$ cat src/rtl/rtp_packet_framer_if.sv
// Stream bundle for the RTP framer: payload words in from the SDI packetizer,
// framed packet words out to the UDP/IP encapsulation stage.
interface rtp_packet_framer_if;
  logic [31:0] in_data;
  logic        in_valid;
  logic        in_last;
  logic        ts_tick;
  logic [31:0] out_data;
  logic        out_valid;
  logic        out_ready;
  logic        out_sop;
  logic        out_eop;
  logic        overflow;

  modport master (
    input  in_data, in_valid, in_last, ts_tick, out_ready,
    output out_data, out_valid, out_sop, out_eop, overflow
  );

  modport slave (
    output in_data, in_valid, in_last, ts_tick, out_ready,
    input  out_data, out_valid, out_sop, out_eop, overflow
  );
endinterface

$ cat src/rtl/rtp_packet_framer.sv
// Buffers payload words and emits RTP packets (3 header words + 1..PAYLOAD_WORDS
// payload words); a packet closes early with M=1 on the last word of a video frame.
module rtp_packet_framer #(
  parameter int unsigned PAYLOAD_WORDS = 8,
  parameter int unsigned FIFO_DEPTH    = 32,
  parameter int unsigned LAST_DEPTH    = 4,
  parameter logic [6:0]  PT            = 7'd96,
  parameter logic [31:0] SSRC          = 32'h5354_3131
) (
  input logic                  clk,
  input logic                  rst_n,
  rtp_packet_framer_if.master  pkt_if
);

  localparam int unsigned AW = $clog2(FIFO_DEPTH);
  localparam int unsigned LW = $clog2(LAST_DEPTH);
  localparam logic [AW:0] DEPTH_L = (AW+1)'(FIFO_DEPTH);
  localparam logic [AW:0] PW_L    = (AW+1)'(PAYLOAD_WORDS);
  localparam logic [LW:0] LQ_L    = (LW+1)'(LAST_DEPTH);

  typedef enum logic [2:0] {
    ST_IDLE,
    ST_HDR0,
    ST_HDR1,
    ST_HDR2,
    ST_PAY
  } state_t;

  logic [31:0]   mem_q    [FIFO_DEPTH];
  logic [AW-1:0] lq_mem_q [LAST_DEPTH];
  logic [AW:0]   wr_ptr_q, rd_ptr_q;
  logic [LW:0]   lq_wr_q, lq_rd_q;
  logic [31:0]   ts_cnt_q;
  logic          overflow_q;

  state_t        state_q;
  logic [31:0]   out_data_q;
  logic          out_valid_q, out_sop_q, out_eop_q;
  logic [15:0]   seq_q;
  logic          frame_start_q;
  logic [31:0]   pkt_ts_q;
  logic          pkt_m_q;
  logic [AW:0]   len_q, cnt_q;

  logic [AW:0]   fifo_count;
  logic          fifo_full;
  logic [LW:0]   lq_count;
  logic          lq_full, lq_empty;
  logic          wr_en, drop;
  logic [AW-1:0] wr_idx, rd_idx, lq_head;
  logic [AW-1:0] dist_mod;
  logic [AW:0]   dist_d;
  logic          eof_fits, start_d, start_m_d;
  logic [AW:0]   start_len_d;
  logic          hs;
  logic [31:0]   head_word;

  always_comb begin
    fifo_count = wr_ptr_q - rd_ptr_q;
    fifo_full  = (fifo_count == DEPTH_L);
    lq_count   = lq_wr_q - lq_rd_q;
    lq_full    = (lq_count == LQ_L);
    lq_empty   = (lq_count == '0);
    wr_idx     = wr_ptr_q[AW-1:0];
    rd_idx     = rd_ptr_q[AW-1:0];
    lq_head    = lq_mem_q[lq_rd_q[LW-1:0]];
    head_word  = mem_q[rd_idx];
    wr_en      = pkt_if.in_valid && !fifo_full && (!pkt_if.in_last || !lq_full);
    drop       = pkt_if.in_valid && !wr_en;
    hs         = out_valid_q && pkt_if.out_ready;
  end

  // A frame end sitting in the last FIFO slot wraps dist to 0; it means a full FIFO.
  always_comb begin
    dist_mod    = lq_head - rd_idx + 1'b1;
    dist_d      = (dist_mod == '0) ? DEPTH_L : {1'b0, dist_mod};
    eof_fits    = !lq_empty && (dist_d <= PW_L);
    start_m_d   = eof_fits;
    start_d     = eof_fits || (fifo_count >= PW_L);
    start_len_d = eof_fits ? dist_d : PW_L;
  end

  always_ff @(posedge clk) begin
    if (wr_en) begin
      mem_q[wr_idx] <= pkt_if.in_data;
      if (pkt_if.in_last) begin
        lq_mem_q[lq_wr_q[LW-1:0]] <= wr_idx;
      end
    end
  end

  always_ff @(posedge clk or negedge rst_n) begin
    if (!rst_n) begin
      wr_ptr_q   <= '0;
      lq_wr_q    <= '0;
      ts_cnt_q   <= '0;
      overflow_q <= 1'b0;
    end else begin
      if (pkt_if.ts_tick) begin
        ts_cnt_q <= ts_cnt_q + 1'b1;
      end
      if (wr_en) begin
        wr_ptr_q <= wr_ptr_q + 1'b1;
        if (pkt_if.in_last) begin
          lq_wr_q <= lq_wr_q + 1'b1;
        end
      end
      if (drop) begin
        overflow_q <= 1'b1;
      end
    end
  end

  // Payload words are popped into the output register as the previous word hands off,
  // so the last-queue entry is retired on the eop handshake of an M=1 packet.
  always_ff @(posedge clk or negedge rst_n) begin
    if (!rst_n) begin
      state_q       <= ST_IDLE;
      out_data_q    <= '0;
      out_valid_q   <= 1'b0;
      out_sop_q     <= 1'b0;
      out_eop_q     <= 1'b0;
      rd_ptr_q      <= '0;
      lq_rd_q       <= '0;
      seq_q         <= '0;
      frame_start_q <= 1'b1;
      pkt_ts_q      <= '0;
      pkt_m_q       <= 1'b0;
      len_q         <= '0;
      cnt_q         <= '0;
    end else begin
      case (state_q)
        ST_IDLE: begin
          if (start_d) begin
            state_q     <= ST_HDR0;
            out_valid_q <= 1'b1;
            out_sop_q   <= 1'b1;
            out_eop_q   <= 1'b0;
            out_data_q  <= {2'b10, 1'b0, 1'b0, 4'b0000, start_m_d, PT, seq_q};
            pkt_m_q     <= start_m_d;
            len_q       <= start_len_d;
            if (frame_start_q) begin
              pkt_ts_q <= ts_cnt_q;
            end
          end
        end
        ST_HDR0: begin
          if (hs) begin
            state_q    <= ST_HDR1;
            out_sop_q  <= 1'b0;
            out_data_q <= pkt_ts_q;
          end
        end
        ST_HDR1: begin
          if (hs) begin
            state_q    <= ST_HDR2;
            out_data_q <= SSRC;
          end
        end
        ST_HDR2: begin
          if (hs) begin
            state_q    <= ST_PAY;
            out_data_q <= head_word;
            rd_ptr_q   <= rd_ptr_q + 1'b1;
            cnt_q      <= (AW+1)'(1);
            out_eop_q  <= (len_q == (AW+1)'(1));
          end
        end
        ST_PAY: begin
          if (hs) begin
            if (out_eop_q) begin
              state_q       <= ST_IDLE;
              out_valid_q   <= 1'b0;
              out_eop_q     <= 1'b0;
              out_data_q    <= '0;
              seq_q         <= seq_q + 1'b1;
              frame_start_q <= pkt_m_q;
              if (pkt_m_q) begin
                lq_rd_q <= lq_rd_q + 1'b1;
              end
            end else begin
              out_data_q <= head_word;
              rd_ptr_q   <= rd_ptr_q + 1'b1;
              cnt_q      <= cnt_q + 1'b1;
              out_eop_q  <= ((cnt_q + 1'b1) == len_q);
            end
          end
        end
        default: begin
          state_q     <= ST_IDLE;
          out_valid_q <= 1'b0;
          out_sop_q   <= 1'b0;
          out_eop_q   <= 1'b0;
        end
      endcase
    end
  end

  assign pkt_if.out_data  = out_data_q;
  assign pkt_if.out_valid = out_valid_q;
  assign pkt_if.out_sop   = out_sop_q;
  assign pkt_if.out_eop   = out_eop_q;
  assign pkt_if.overflow  = overflow_q;

endmodule

$ cat src/flat_wrapper.sv
// flat-port wrapper written by rule: the top's interface ports become plain ports
module rtp_packet_framer_flat 
#(
  parameter int unsigned PAYLOAD_WORDS = 8,
  parameter int unsigned FIFO_DEPTH    = 32,
  parameter int unsigned LAST_DEPTH    = 4,
  parameter logic [6:0]  PT            = 7'd96,
  parameter logic [31:0] SSRC          = 32'h5354_3131
)
  (clk, rst_n, pkt_if_in_data, pkt_if_in_valid, pkt_if_in_last, pkt_if_ts_tick, pkt_if_out_ready, pkt_if_out_data, pkt_if_out_valid, pkt_if_out_sop, pkt_if_out_eop, pkt_if_overflow);
  rtp_packet_framer_if pkt_if_i ();
  input logic clk;
  input logic rst_n;
  input wire logic [$bits(pkt_if_i.in_data)-1:0] pkt_if_in_data;
  input wire logic [$bits(pkt_if_i.in_valid)-1:0] pkt_if_in_valid;
  input wire logic [$bits(pkt_if_i.in_last)-1:0] pkt_if_in_last;
  input wire logic [$bits(pkt_if_i.ts_tick)-1:0] pkt_if_ts_tick;
  input wire logic [$bits(pkt_if_i.out_ready)-1:0] pkt_if_out_ready;
  output wire logic [$bits(pkt_if_i.out_data)-1:0] pkt_if_out_data;
  output wire logic [$bits(pkt_if_i.out_valid)-1:0] pkt_if_out_valid;
  output wire logic [$bits(pkt_if_i.out_sop)-1:0] pkt_if_out_sop;
  output wire logic [$bits(pkt_if_i.out_eop)-1:0] pkt_if_out_eop;
  output wire logic [$bits(pkt_if_i.overflow)-1:0] pkt_if_overflow;
  assign pkt_if_i.in_data = pkt_if_in_data;
  assign pkt_if_i.in_valid = pkt_if_in_valid;
  assign pkt_if_i.in_last = pkt_if_in_last;
  assign pkt_if_i.ts_tick = pkt_if_ts_tick;
  assign pkt_if_i.out_ready = pkt_if_out_ready;
  assign pkt_if_out_data = pkt_if_i.out_data;
  assign pkt_if_out_valid = pkt_if_i.out_valid;
  assign pkt_if_out_sop = pkt_if_i.out_sop;
  assign pkt_if_out_eop = pkt_if_i.out_eop;
  assign pkt_if_overflow = pkt_if_i.overflow;
  rtp_packet_framer #(.PAYLOAD_WORDS(PAYLOAD_WORDS), .FIFO_DEPTH(FIFO_DEPTH), .LAST_DEPTH(LAST_DEPTH), .PT(PT), .SSRC(SSRC)) u_core (.clk(clk), .rst_n(rst_n), .pkt_if(pkt_if_i));
endmodule
$ cat config.mk
export PLATFORM = ihp-sg13g2
export DESIGN_NAME = rtp_packet_framer_flat
export DESIGN_NICKNAME = d
export VERILOG_FILES = /design/src/rtl/rtp_packet_framer_if.sv /design/src/rtl/rtp_packet_framer.sv /design/src/flat_wrapper.sv
export SDC_FILE = /design/constraint.sdc
export NUM_CORES = 1
export LEC_CHECK = 0
export BUFFER_PORTS_ARGS = -buffer_cell sg13g2_buf_4
export CORE_ASPECT_RATIO = 1.75
export CORE_MARGIN = 22
export CORE_UTILIZATION = 62
export DETAILED_ROUTE_END_ITERATION = 16
export PLACE_DENSITY = 0.83
export SKIP_LAST_GASP = 1
export SLEW_MARGIN = 20
export SYNTH_ARGS = -nofsm -noshare
export SYNTH_HDL_FRONTEND = slang
export SYNTH_SLANG_ARGS = --single-unit
$ cat constraint.sdc
create_clock -name clk -period 2.3 [get_ports clk]
set_input_delay 0.345 -clock clk [delete_from_list [all_inputs] [get_ports clk]]
set_output_delay 0.345 -clock clk [all_outputs]
set_load 0.01 [all_outputs]
# Word-level counts from Yosys, hierarchy flattened
# Memories as Yosys holds them, arrays and structs flattened.
# Index checks and enable logic that the tools add are counted.
[word_totals]
ff_bits = 151
mem_bits_rw = 1044
latchBits = 0
inputBits = 38
mem_count = 2
rom_bits = 0
[op_classes]
reduce_logical = 31
shift = 0
mux = 40
n_addsub = 11
n_mul = 0
order_cmp = 2
n_bitwise = 3
eq_ne = 15
n_div = 0
[memory_table]
columns = ["memory", "words", "word_bits", "rd", "rd_clocked_by_memory_dff", "wr", "line_no", "rtl"]
rows = [
  ["u_core.mem_q", 32, 32, 1, 0, 1, "rtp_packet_framer.sv:29", "logic [31:0] mem_q [FIFO_DEPTH];"],
  ["u_core.lq_mem_q", 4, 5, 1, 0, 1, "rtp_packet_framer.sv:30", "logic [AW-1:0] lq_mem_q [LAST_DEPTH];"],
]
[op_table]
columns = ["op", "count"]
rows = [
  ["32-bit two-way mux", 6],
  ["32-bit one-hot mux with 5 select lines", 1],
  ["6-bit two-way mux", 8],
  ["32-bit by 1-bit adder with 32-bit output (second input constant)", 1],
  ["6-bit one-hot mux with 2 select lines", 2],
  ["6-bit by 1-bit adder with 6-bit output (second input constant)", 3],
  ["3-bit two-way mux", 6],
  ["16-bit by 1-bit adder with 16-bit output (second input constant)", 1],
  ["4-bit AND reduction", 4],
  ["3-bit one-hot mux with 5 select lines", 1],
  ["1-bit two-way mux", 13],
  ["2-bit by 1-bit inequality test with 1-bit output (second input constant)", 6],
  ["6-bit AND reduction", 2],
  ["3-bit AND reduction", 3],
  ["3-bit by 1-bit adder with 3-bit output (second input constant)", 2],
  ["3-bit by 2-bit equality test with 1-bit output (second input constant)", 2],
  ["3-bit equality test (second input constant)", 2],
  ["6-bit by 1-bit equality test with 1-bit output (second input constant)", 1],
  ["6-bit equality test", 1],
  ["6-bit equality test (second input constant)", 1],
  ["6-bit by 4-bit greater-or-equal comparator with 1-bit output (second input constant)", 1],
  ["6-bit by 4-bit less-or-equal comparator with 1-bit output (second input constant)", 1],
  ["3-bit logical NOT", 2],
  ["1-bit one-hot mux with 3 select lines", 2],
  ["17 further kinds", 30],
]

# Depth between registers and ports, before layout
# Gate-level depths: netlist of run 1.
# An unclocked memory read counts as a cell.
[logic_depth]
ltp_word = 10
depth_mapped = 15
depth_no_buf = 9

# Worst setup path before layout of run 1
# OpenSTA, ideal clock, no wires.
[synth_timing]
path_kind = "input-to-reg"
from = "input port pkt_if_out_ready"
to = "register u_core.seq_q[15]"
arrival_ps = 1987
path_slack_ps = 191
setup_time_ps = 122
cell_stages = 14
path_cell_list = "and2_1 > buf_2 > and4_1 > buf_8 > and3_2 > buf_2 > nand4_1 > nor2_2 > and4_1 > buf_2 > and4_1 > buf_4 > nand4_1 > xnor2_1"
[synth_via]
elab_chain_cells = 2
[synth_rtl]
columns = ["item", "line_no", "rtl"]
rows = [
  ["from (decl)", "flat_wrapper.sv:18", "input wire logic [$bits(pkt_if_i.out_ready)-1:0] pkt_if_out_ready;"],
  ["1-bit logical AND", "rtp_packet_framer.sv:70", "hs = out_valid_q && pkt_if.out_ready;"],
  ["3-bit AND reduction (no source line)", "n/a", ""],
  ["to (signal assigned)", "rtp_packet_framer.sv:176", "seq_q <= seq_q + 1'b1;"],
  ["to (decl)", "rtp_packet_framer.sv:39", "logic [15:0] seq_q;"],
]
# No other way between the ends.
# A chain may end at the register's enable or synchronous reset.

# Worst setup path in the final report of run 1
[layout_timing]
from = "register u_core.wr_ptr_q[0]"
to = "memory u_core.mem_q[17][20]"
[layout_via]
elab_chain_cells = 7
[layout_rtl]
columns = ["item", "line_no", "rtl"]
rows = [
  ["from (decl)", "rtp_packet_framer.sv:31", "logic [AW:0] wr_ptr_q, rd_ptr_q;"],
  ["from (signal assigned)", "rtp_packet_framer.sv:103", "wr_ptr_q <= wr_ptr_q + 1'b1;"],
  ["6-bit subtractor", "rtp_packet_framer.sv:59", "fifo_count = wr_ptr_q - rd_ptr_q;"],
  ["6-bit equality test", "rtp_packet_framer.sv:60", "fifo_full = (fifo_count == DEPTH_L);"],
  ["1-bit logical NOT", "rtp_packet_framer.sv:68", "wr_en = pkt_if.in_valid && !fifo_full && (!pkt_if.in_last || !lq_full);"],
  ["1-bit logical AND (2 in a row)", "rtp_packet_framer.sv:68", ""],
  ["1-bit two-way mux", "rtp_packet_framer.sv:84", "if (wr_en) begin"],
  ["1-bit two-way mux (not written as such)", "rtp_packet_framer.sv:85", "mem_q[wr_idx] <= pkt_if.in_data;"],
  ["to (decl)", "rtp_packet_framer.sv:29", ""],
]
# Parallel ways exist; a longest one is shown, timed or not.

==> results of run 1 <==
[routing by layer]
layer	GRT usage, %	vias up	part of all wire, %	routed length (um)
Metal1	-	16484	-	-
Metal3	17.5	979	39	77700
Metal5	0	-	0.031	62
Metal2	33.7	16181	57	113000
Metal4	0.495	10	3.9	7710
[worst max path at each step]
stage | end | from
floorplan | u_core.seq_q[15] | pkt_if_out_ready
global placement | u_core.mem_q[0][9] | u_core.rd_ptr_q[0]
detailed placement | u_core.mem_q[0][9] | u_core.rd_ptr_q[0]
CTS | u_core.mem_q[1][13] | u_core.rd_ptr_q[0]
global route | u_core.mem_q[15][16] | u_core.wr_ptr_q[2]
finish | u_core.mem_q[17][20] | u_core.wr_ptr_q[0]
[cell type report]
class                           instances  area share (%)
Inverter                               22          0.0997
Sequential cell                      1193            48.7
Clock buffer                          210            7.93
Timing Repair Buffer                  637            5.31
Multi-Input combinational cell       1989            31.7
Tie cell                             1044            6.31
Clock inverter                          1         0.00453
[per-stage QoR]
stage	total power, W	setup WS (ns)	setup TNS (ns)	hold WS (ns)
floorplan	0.0591	0.191	0	0.259
global placement	0.0638	-0.0518	-0.839	0.270
detailed placement	0.0644	-0.113	-4.80	0.278
CTS	0.0842	0.0214	0	0.0273
global route	0.0869	-0.0385	-0.549	0.0355
finish	0.0845	0.0696	0	0.0978
[placed cells by master (no fill, tap or decap), types with 6 or more instances in the layout]
| master | n |
|---|---|
| buf_8 | 33 |
| and2_1 | 61 |
| nand4_1 | 12 |
| a21oi_1 | 59 |
| nand2b_1 | 7 |
| o21ai_1 | 70 |
| and4_1 | 6 |
| tiehi | 1044 |
| buf_2 | 91 |
| nor2_2 | 8 |
| nand2_1 | 59 |
| a22oi_1 | 15 |
| mux2_1 | 1111 |
| nor3_1 | 13 |
| inv_1 | 23 |
| nand3_1 | 56 |
| nor2_1 | 60 |
| buf_16 | 210 |
| xor2_1 | 26 |
| mux4_1 | 325 |
| buf_1 | 369 |
| dfrbpq_1 | 1191 |
| buf_4 | 144 |
| nor2b_1 | 7 |
| xnor2_1 | 62 |
[flip-flops by register name, summed over array words and instances (netlist names)]
name / count
u_core.cnt_q: 6
u_core.frame_start_q: 1
u_core.len_q: 4
u_core.lq_mem_q: 20
u_core.lq_rd_q: 3
u_core.lq_wr_q: 3
u_core.mem_q: 1024
u_core.pkt_if.out_data: 32
u_core.pkt_if.out_eop: 1
u_core.pkt_if.out_sop: 1
u_core.pkt_if.out_valid: 1
u_core.pkt_if.overflow: 1
u_core.pkt_m_q: 1
u_core.pkt_ts_q: 32
u_core.rd_ptr_q: 6
u_core.seq_q: 16
u_core.state_q: 3
u_core.ts_cnt_q: 32
u_core.wr_ptr_q: 6
[repair_timing]
| item | in CTS | in global routing |
|---|---|---|
| resized for setup | 4 | 27 |
| setup buffers | 0 | 3 |
| setup endpoints to repair | 66 | 611 |
[power by group]
group	total [W]	switching (W)	internal (W)
Sequential	0.0431	0.00321	0.0399
Combinational	0.0217	0.00853	0.0131
Clock	0.0197	0.00640	0.0133
Total	0.0845	0.0181	0.0663
[cells by family (layout without fill, tap and decap cells)]
family,after synthesis,after routing
AND/OR/NAND/NOR,313,313
buffers and inverters,483,870
XOR/XNOR,88,88
AO/OA/AOI/OAI,151,151
multiplexers,1437,1437
flip-flops,1193,1193
other,1,1044
==> impl_metrics.json, run 1 <==
{
  "hp-class": "in2reg",
  "netlist_area_um2": 102000,
  "fp-row-count": 141,
  "yosysUniqueCellTypes": 36,
  "slowest_delay_ns": 0.49,
  "violations": "max-fanout violations",
  "ff_latch_area_um2": 58400,
  "drv_fanout": 1,
  "status": "complete, but fails checks",
  "root_buffer": "buf_16",
  "reg2regPathDepth": 10,
  "syn_to_final_growth_pct": 17.6,
  "rsz0062_at_grt": "true",
  "r2r_setup_slack_ns": 0.07,
  "synthXorXnorAreaFrac_pct": 1.25,
  "worstSetupPathDepth": 10,
  "yosysTopAreaCellShare_pct": 57.2,
  "final_util_pct": 73.5,
  "r2r-end": "u_core.mem_q[17][20]",
  "report.final.slew_viol_count": 0,
  "hold_depth": 2,
  "core_area_um2": 163000,
  "cts_tree": "done",
  "min_to": "u_core.ts_cnt_q[0]",
  "nWellTaps": 0,
  "worstMarginPinSlew_ns": 0.623,
  "cts_sinks": 1193,
  "timing_worst_setup_path_type": "reg2reg",
  "wl_per_cell_um": 39.0,
  "finalNonFillerCells": 5096,
  "dieArea_um2": 204000,
  "via_count": 33654,
  "synth_comb_area_leader": "multiplexers",
  "synth-compound-area-share_pct": 1.40,
  "grt_max_degree": 17,
  "placed_area_um2": 110000,
  "skew_ns": 0.0110,
  "crit_arrival_ns": 2.52,
  "yosys.area_share.simple_pct": 2.70,
  "dp.cells": 4882,
  "fp.dieH_um": 581,
  "r2r-start": "u_core.wr_ptr_q[0]",
  "firstDrtPassIters": 9,
  "n_fill_cell": 5938,
  "fin_area_um2": 120000,
  "clock_latency_ns": 0.42,
  "p_per_area_nw_per_um2": 703,
  "hp-start": "pkt_if_ts_tick",
  "cp-start-kind": "register",
  "setup_viol": 0,
  "ctsHoldBuffers": 0,
  "hold_viol": 0,
  "grt_pass1_vias": 35016,
  "postRouteAntennaNets": 0,
  "p_leak_nw": 3720,
  "max_freq_mhz": 448,
  "grt_first_pass_wirelength_mm": 291,
  "worstPathRequired_ns": 2.59,
  "grt_use_total_pct": 12.5,
  "die_w_um": 351,
  "port_buffers": 73,
  "ios": 74,
  "synth_common_cells": "1193 x dfrbpq_1, 1111 x mux2_1, 325 x mux4_1",
  "worst_setup_path_end_kind": "register",
  "gp_congestion": 0.486,
  "nets": 5124,
  "drt_iter0_drc": 2215,
  "grt-ovfl-total": 0,
  "yosysTopAreaCell": "dfrbpq_1",
  "synth.yosys.seq_area_share_pct": 57.2,
  "synth_warnings": 1,
  "ir_drop_mv": 13.6,
  "synthCells": 3666,
  "path_clk_slew_ns": 0.02,
  "maxCapViolCount": 0,
  "antenna_found_initial": 0,
  "hpwlAfterDp_mm": 144,
  "syn_avg_cell_area_um2": 27.9,
  "synth.most_common_cell": "dfrbpq_1",
  "h-tree-depth": 5,
  "viasPerCell": 6.60,
  "drc": 0,
  "cts_made_buffers": 199,
  "yosys-mux-area-fraction_pct": 31.9,
  "crit_family": "simple AND/OR/NAND/NOR gates",
  "worstPathMaxFanout": 7,
  "cp_slowest_cell": "nor2_1",
  "slew_headroom_pct": 75.2,
  "fin_crit_sh_pct": 97.0,
  "synth.ff_latch_count": 1193,
  "start_util_pct": 62.5,
  "path_buf_inv": 1,
  "n_antenna_cell": 0,
  "multi_input_area_um2": 38100,
  "routed_wl_mm": 199,
  "synthFlopType": "dfrbpq_1",
  "ys_top_cells_by_area": "dfrbpq_1 57%, mux2_1 20%, mux4_1 12%",
  "clockBufferDepth": 4,
  "crit_chain": "nor2_1 -> a21oi_1 -> or3_1 -> a21oi_1 -> nor3_2 -> mux2_1 -> and4_2 -> nor2_1 -> buf_1 -> mux2_1",
  "post-route-min-period_ns": 2.23,
  "drive_gt1_share_pct": 9.75
}
Note: power is estimated with default switching activity, not from simulation.
==> run 2, diff against run 1 <==
Clock period 2.3 ns to 2.2 ns, I/O delays scaled along.
==> run 2 against run 1 <==
- the flow still finishes with violations (max-fanout violations)
- register-to-register slack lost 0.06 ns
- core utilization grew 0.78 points
- sequential power is 4.9% higher
- total power increased by 5.8%
- maximum frequency grew 1.7%
- sequential share of layout area decreased by 0.51 points
- worst hold slack worse by 0.025 ns
- clock-buffer cell count stayed put
- combinational power is 9% higher
- sequential cell count is the same
- critical path type unchanged
- critical endpoint is now u_core.mem_q[21][26]
==> impl_metrics.json, run 2 (synthesis gave the netlist of run 1 again) <==
{
  "via_count": 33819,
  "worstPathRequired_ns": 2.51,
  "path_clk_slew_ns": 0.02,
  "crit_family": "simple AND/OR/NAND/NOR gates",
  "drive_gt1_share_pct": 10.8,
  "power.internal_w": 0.0701,
  "p_leak_nw": 3700,
  "p_total_w": 0.0894,
  "violations": "max-fanout violations",
  "syn_to_final_growth_pct": 18.8,
  "hpwlAfterDp_mm": 148,
  "switching_share_pct": 21.6,
  "cp-start-kind": "register",
  "postLayoutSetupSlackWorst_ns": 0.00727,
  "fin_crit_sh_pct": 99.7,
  "fp.dieH_um": 581,
  "timing.hold.ws_ns": 0.0724,
  "nets": 5172,
  "worstMarginPinSlew_ns": 0.502,
  "core_area_um2": 163000,
  "viasPerCell": 6.57,
  "pwr-share-comb_pct": 26.5,
  "path_buf_inv": 4,
  "firstDrtPassIters": 5,
  "dieArea_um2": 204000,
  "ios": 74,
  "port_buffers": 73,
  "grt_use_total_pct": 12.6,
  "routed_wl_mm": 201,
  "timing_worst_setup_path_type": "reg2reg",
  "final.setup.tns_ns": 0,
  "cp_slowest_cell": "and4_2",
  "nWellTaps": 0,
  "worstPathMaxFanout": 8,
  "final_cell_mix": "1190 x dfrbpq_1, 1111 x mux2_1, 1044 x tiehi, 366 x buf_1, 325 x mux4_1",
  "start_util_pct": 62.5,
  "clockBufferDepth": 4,
  "die_w_um": 351,
  "pwr-share-clk_pct": 23.0,
  "maxCapViolCount": 0,
  "clock_latency_ns": 0.44,
  "max_freq_mhz": 456,
  "final_common_cell": "dfrbpq_1",
  "largest_register_ffs": 1024,
  "fp-row-count": 141,
  "h-tree-depth": 5,
  "status": "complete, but fails checks",
  "cts_sinks": 1193,
  "slowest_delay_ns": 0.29,
  "cts_tree": "done",
  "post-route-min-period_ns": 2.19,
  "crit_chain": "nand2b_1 -> and2_1 -> nor3_2 -> o21ai_1 -> a221oi_1 -> or3_1 -> and4_2 -> buf_2 -> buf_4 -> nor2_1 -> buf_4 -> buf_2 -> mux2_1",
  "skew_ns": 0.0256,
  "slew_headroom_pct": 80.0,
  "hold_viol": 0,
  "crit_arrival_ns": 2.50,
  "p_per_area_nw_per_um2": 736,
  "rsz0062_at_grt": "true",
  "final_util_pct": 74.3,
  "grt_max_degree": 17,
  "grt_pass1_vias": 34943,
  "drc": 0,
  "dpl_worst_slack_ns": -0.108,
  "grt_first_pass_wirelength_mm": 292,
  "drv_fanout": 1,
  "report.final.slew_viol_count": 0,
  "antenna_found_initial": 0,
  "setup_viol": 0,
  "worst_setup_path_end_kind": "register",
  "ir_drop_mv": 9.80,
  "wl_per_cell_um": 39.0,
  "gp_congestion": 0.489,
  "grt-ovfl-total": 0,
  "p_sw_w": 0.0193,
  "postRouteAntennaNets": 0,
  "drt_iter0_drc": 2048,
  "n_antenna_cell": 0,
  "root_buffer": "buf_16",
  "largest_register": "u_core.mem_q",
  "hp-class": "in2reg",
  "pwr-share-seq_pct": 50.5,
  "cts_made_buffers": 199
}
-- run 2: power groups by stage --
stage                     registers, W  clock network (W)  logic (W)
after global placement          0.0450                  0     0.0224
after global routing            0.0457             0.0213     0.0250
after CTS                       0.0451             0.0205     0.0231
after detailed placement        0.0453                  0     0.0228
after floorplan                 0.0437                  0     0.0180
final                           0.0452             0.0206     0.0236
-- run 2: repair_timing --
action                                  4_1_cts  5_1_grt
gates resized for setup                      25       78
endpoints found under the setup margin      236      871
setup buffers                                 1       13
endpoints found under the hold margin         0       24
hold buffers                                  0        9
cloned                                        0        0
pin swaps                                     0       13
-- run 2: layout make-up --
class                   count  area, um^2
clock inverters             1        5.44
tie cells                1044        7580
repair buffers            685        7590
multi-input cells        1989       38100
flip-flops and latches   1193       58400
fillers                  5787       42100
clock buffers             210        9530
inverters                  22         120
-- run 2: metal layers --
layer   track usage [%]  wire (um)  up-vias
Metal3             18.1      79500      920
Metal2             33.4     114000    16341
Metal4            0.497       7590        6
Metal1                -          -    16552
Metal5                0         78        -
-- run 2: per-stage QoR --
step | instances | area (um^2)
2_1_floorplan | 4709 | 110000
3_3_place_gp | 4910 | 111000
3_5_place_dp | 4910 | 111000
4_1_cts | 5122 | 121000
5_1_grt | 5144 | 121000
6_report | 5144 | 121000
-- run 2: worst paths after layout --
kind                                    start                   endpoint  slack, ns  cells past startpoint
max                        u_core.wr_ptr_q[0]       u_core.mem_q[21][26]      0.007                     13
min                            pkt_if_ts_tick         u_core.ts_cnt_q[0]       0.07                      2
max reg2reg                u_core.wr_ptr_q[0]       u_core.mem_q[21][26]      0.007                     13
min reg2reg                  u_core.seq_q[15]           u_core.seq_q[15]       0.28                      1
max in group asynchronous               rst_n  u_core.pkt_if.out_data[8]       1.37                      4
min in group asynchronous               rst_n        u_core.pkt_ts_q[27]       0.15                      1
==> run 3, diff against run 2 <==
Settings changed: REMOVE_ABC_BUFFERS set to 1.
==> run 3 against run 2 <==
- the run still ends with max-fanout violations unresolved
- design area is 0.24% lower
- first-iteration DRC count is 4.2% higher
- maximum frequency is 0.18% higher
- critical endpoint is now u_core.mem_q[24][27]
- core utilization is 0.18 points lower
- non-clock buffer count is 17 lower
- largest power group unchanged
- sequential power hardly changed
- sequential share of layout area is 0.11 points higher
- combinational power is 3% lower
- setup slack better by 0.0039 ns
==> impl_metrics.json, run 3 (synthesis gave the netlist of run 1 again) <==
{
  "antenna_found_initial": 0,
  "clock_latency_ns": 0.42,
  "fp-row-count": 141,
  "maxCapViolCount": 0,
  "hp-class": "in2reg",
  "nWellTaps": 0,
  "gp_congestion": 0.482,
  "worstPathMaxFanout": 8,
  "largest_register": "u_core.mem_q",
  "wl_per_cell_um": 39.0,
  "port_buffers": 73,
  "timing.hold.ws_ns": 0.119,
  "hold_viol": 0,
  "report.final.slew_viol_count": 0,
  "dp.cells": 4896,
  "start_util_pct": 62.5,
  "cts_made_buffers": 199,
  "grt_max_degree": 17,
  "routed_wl_mm": 200,
  "placed_area_um2": 111000,
  "grt_use_total_pct": 12.6,
  "drv_fanout": 1,
  "slew_headroom_pct": 73.7,
  "hpwlAfterDp_mm": 144,
  "h-tree-depth": 5,
  "cp-start-kind": "register",
  "firstDrtPassIters": 6,
  "final_util_pct": 74.1,
  "n_antenna_cell": 0,
  "grt_pass1_vias": 34797,
  "dieArea_um2": 204000,
  "p_per_area_nw_per_um2": 731,
  "worstPathRequired_ns": 2.50,
  "final_common_cell": "dfrbpq_1",
  "nets": 5155,
  "die_w_um": 351,
  "max_freq_mhz": 457,
  "skew_ns": 0.0184,
  "fin_crit_sh_pct": 99.5,
  "fp.dieH_um": 581,
  "timing_worst_setup_path_type": "reg2reg",
  "setup_viol": 0,
  "viasPerCell": 6.57,
  "final_cell_mix": "1192 x dfrbpq_1, 1111 x mux2_1, 1044 x tiehi, 331 x buf_1, 325 x mux4_1",
  "drc": 0,
  "ios": 74,
  "status": "complete, but fails checks",
  "cts_tree": "done",
  "clockBufferDepth": 4,
  "core_area_um2": 163000,
  "post-route-min-period_ns": 2.19,
  "grt-ovfl-total": 0,
  "via_count": 33676,
  "finalNonFillerCells": 5127,
  "root_buffer": "buf_16",
  "worst_setup_path_end_kind": "register",
  "largest_register_ffs": 1024,
  "postRouteAntennaNets": 0,
  "fin_area_um2": 121000,
  "crit_arrival_ns": 2.49,
  "grt_first_pass_wirelength_mm": 290,
  "cts_sinks": 1193,
  "rsz0062_at_grt": "true",
  "drt_iter0_drc": 2135,
  "violations": "max-fanout violations",
  "ir_drop_mv": 9.56,
  "drive_gt1_share_pct": 11.2,
  "worstMarginPinSlew_ns": 0.660,
  "syn_to_final_growth_pct": 18.5,
  "path_clk_slew_ns": 0.02,
  "p_leak_nw": 3700
}
run 3: final cells by class:
class,count,area (um^2)
Tie cell,1044,7580
Inverter,22,120
Multi-Input combinational cell,1989,38100
Sequential cell,1193,58400
Clock buffer,210,9530
Clock inverter,1,5.44
Timing Repair Buffer,668,7270
Fill cell,5872,42400
run 3: where the power goes:
group / switching [W] / total (W) / internal (W)
Sequential: 0.00339 / 0.0451 / 0.0417
Clock: 0.00666 / 0.0205 / 0.0139
Combinational: 0.00894 / 0.0228 / 0.0139
Total: 0.0190 / 0.0885 / 0.0695
run 3: timing repair:
action                                  4_1_cts  5_1_grt
endpoints found under the hold margin         5       29
pin swaps                                     0        7
gates resized for setup                       3      106
setup buffers                                 0        6
endpoints found under the setup margin       12      692
hold buffers                                  2       12
gates cloned                                  0        0
run 3: routing by layer:
| metal | up-vias | global-route usage, % | wire (um) |
|---|---|---|---|
| Metal3 | 959 | 18.7 | 81700 |
| Metal4 | 19 | 0.687 | 8490 |
| Metal2 | 16188 | 32.3 | 110000 |
| Metal5 | - | 0 | 116 |
| Metal1 | 16510 | - | - |
run 3: critical path, stage by stage, from the launching register on:
cell and delay, ns:
dfrbpq_1 0.23, nand2b_1 0.07, and2_1 0.11, nor3_2 0.05
nor3_1 0.21, a221oi_1 0.11, or3_1 0.17, and4_1 0.12
buf_2 0.14, buf_2 0.16, nor2_2 0.15, buf_2 0.16
buf_2 0.19, mux2_1 0.20
run 3: metrics by stage:
| step | setup WS, ns | setup TNS (ns) | power [W] |
|---|---|---|---|
| after CTS | 0.00924 | 0 | 0.0881 |
| after floorplan | -8.59 | -9634.23 | 0.0610 |
| after global routing | -0.0397 | -0.878 | 0.0910 |
| after detailed placement | -0.0161 | -0.100 | 0.0675 |
| after global placement | 0.00387 | 0 | 0.0669 |
| final | 0.0112 | 0 | 0.0885 |
run 3: path summary, 6_finish.rpt:
path,startpoint,to,slack [ns],cells after the start
min reg2reg,u_core.seq_q[15],u_core.seq_q[15],0.28,1
min in group asynchronous,rst_n,u_core.ts_cnt_q[20],0.31,2
max reg2reg,u_core.rd_ptr_q[0],u_core.mem_q[24][27],0.01,13
min,pkt_if_in_valid,u_core.pkt_if.overflow,0.12,2
max in group asynchronous,rst_n,u_core.lq_wr_q[1],1.39,4
max,u_core.rd_ptr_q[0],u_core.mem_q[24][27],0.01,13
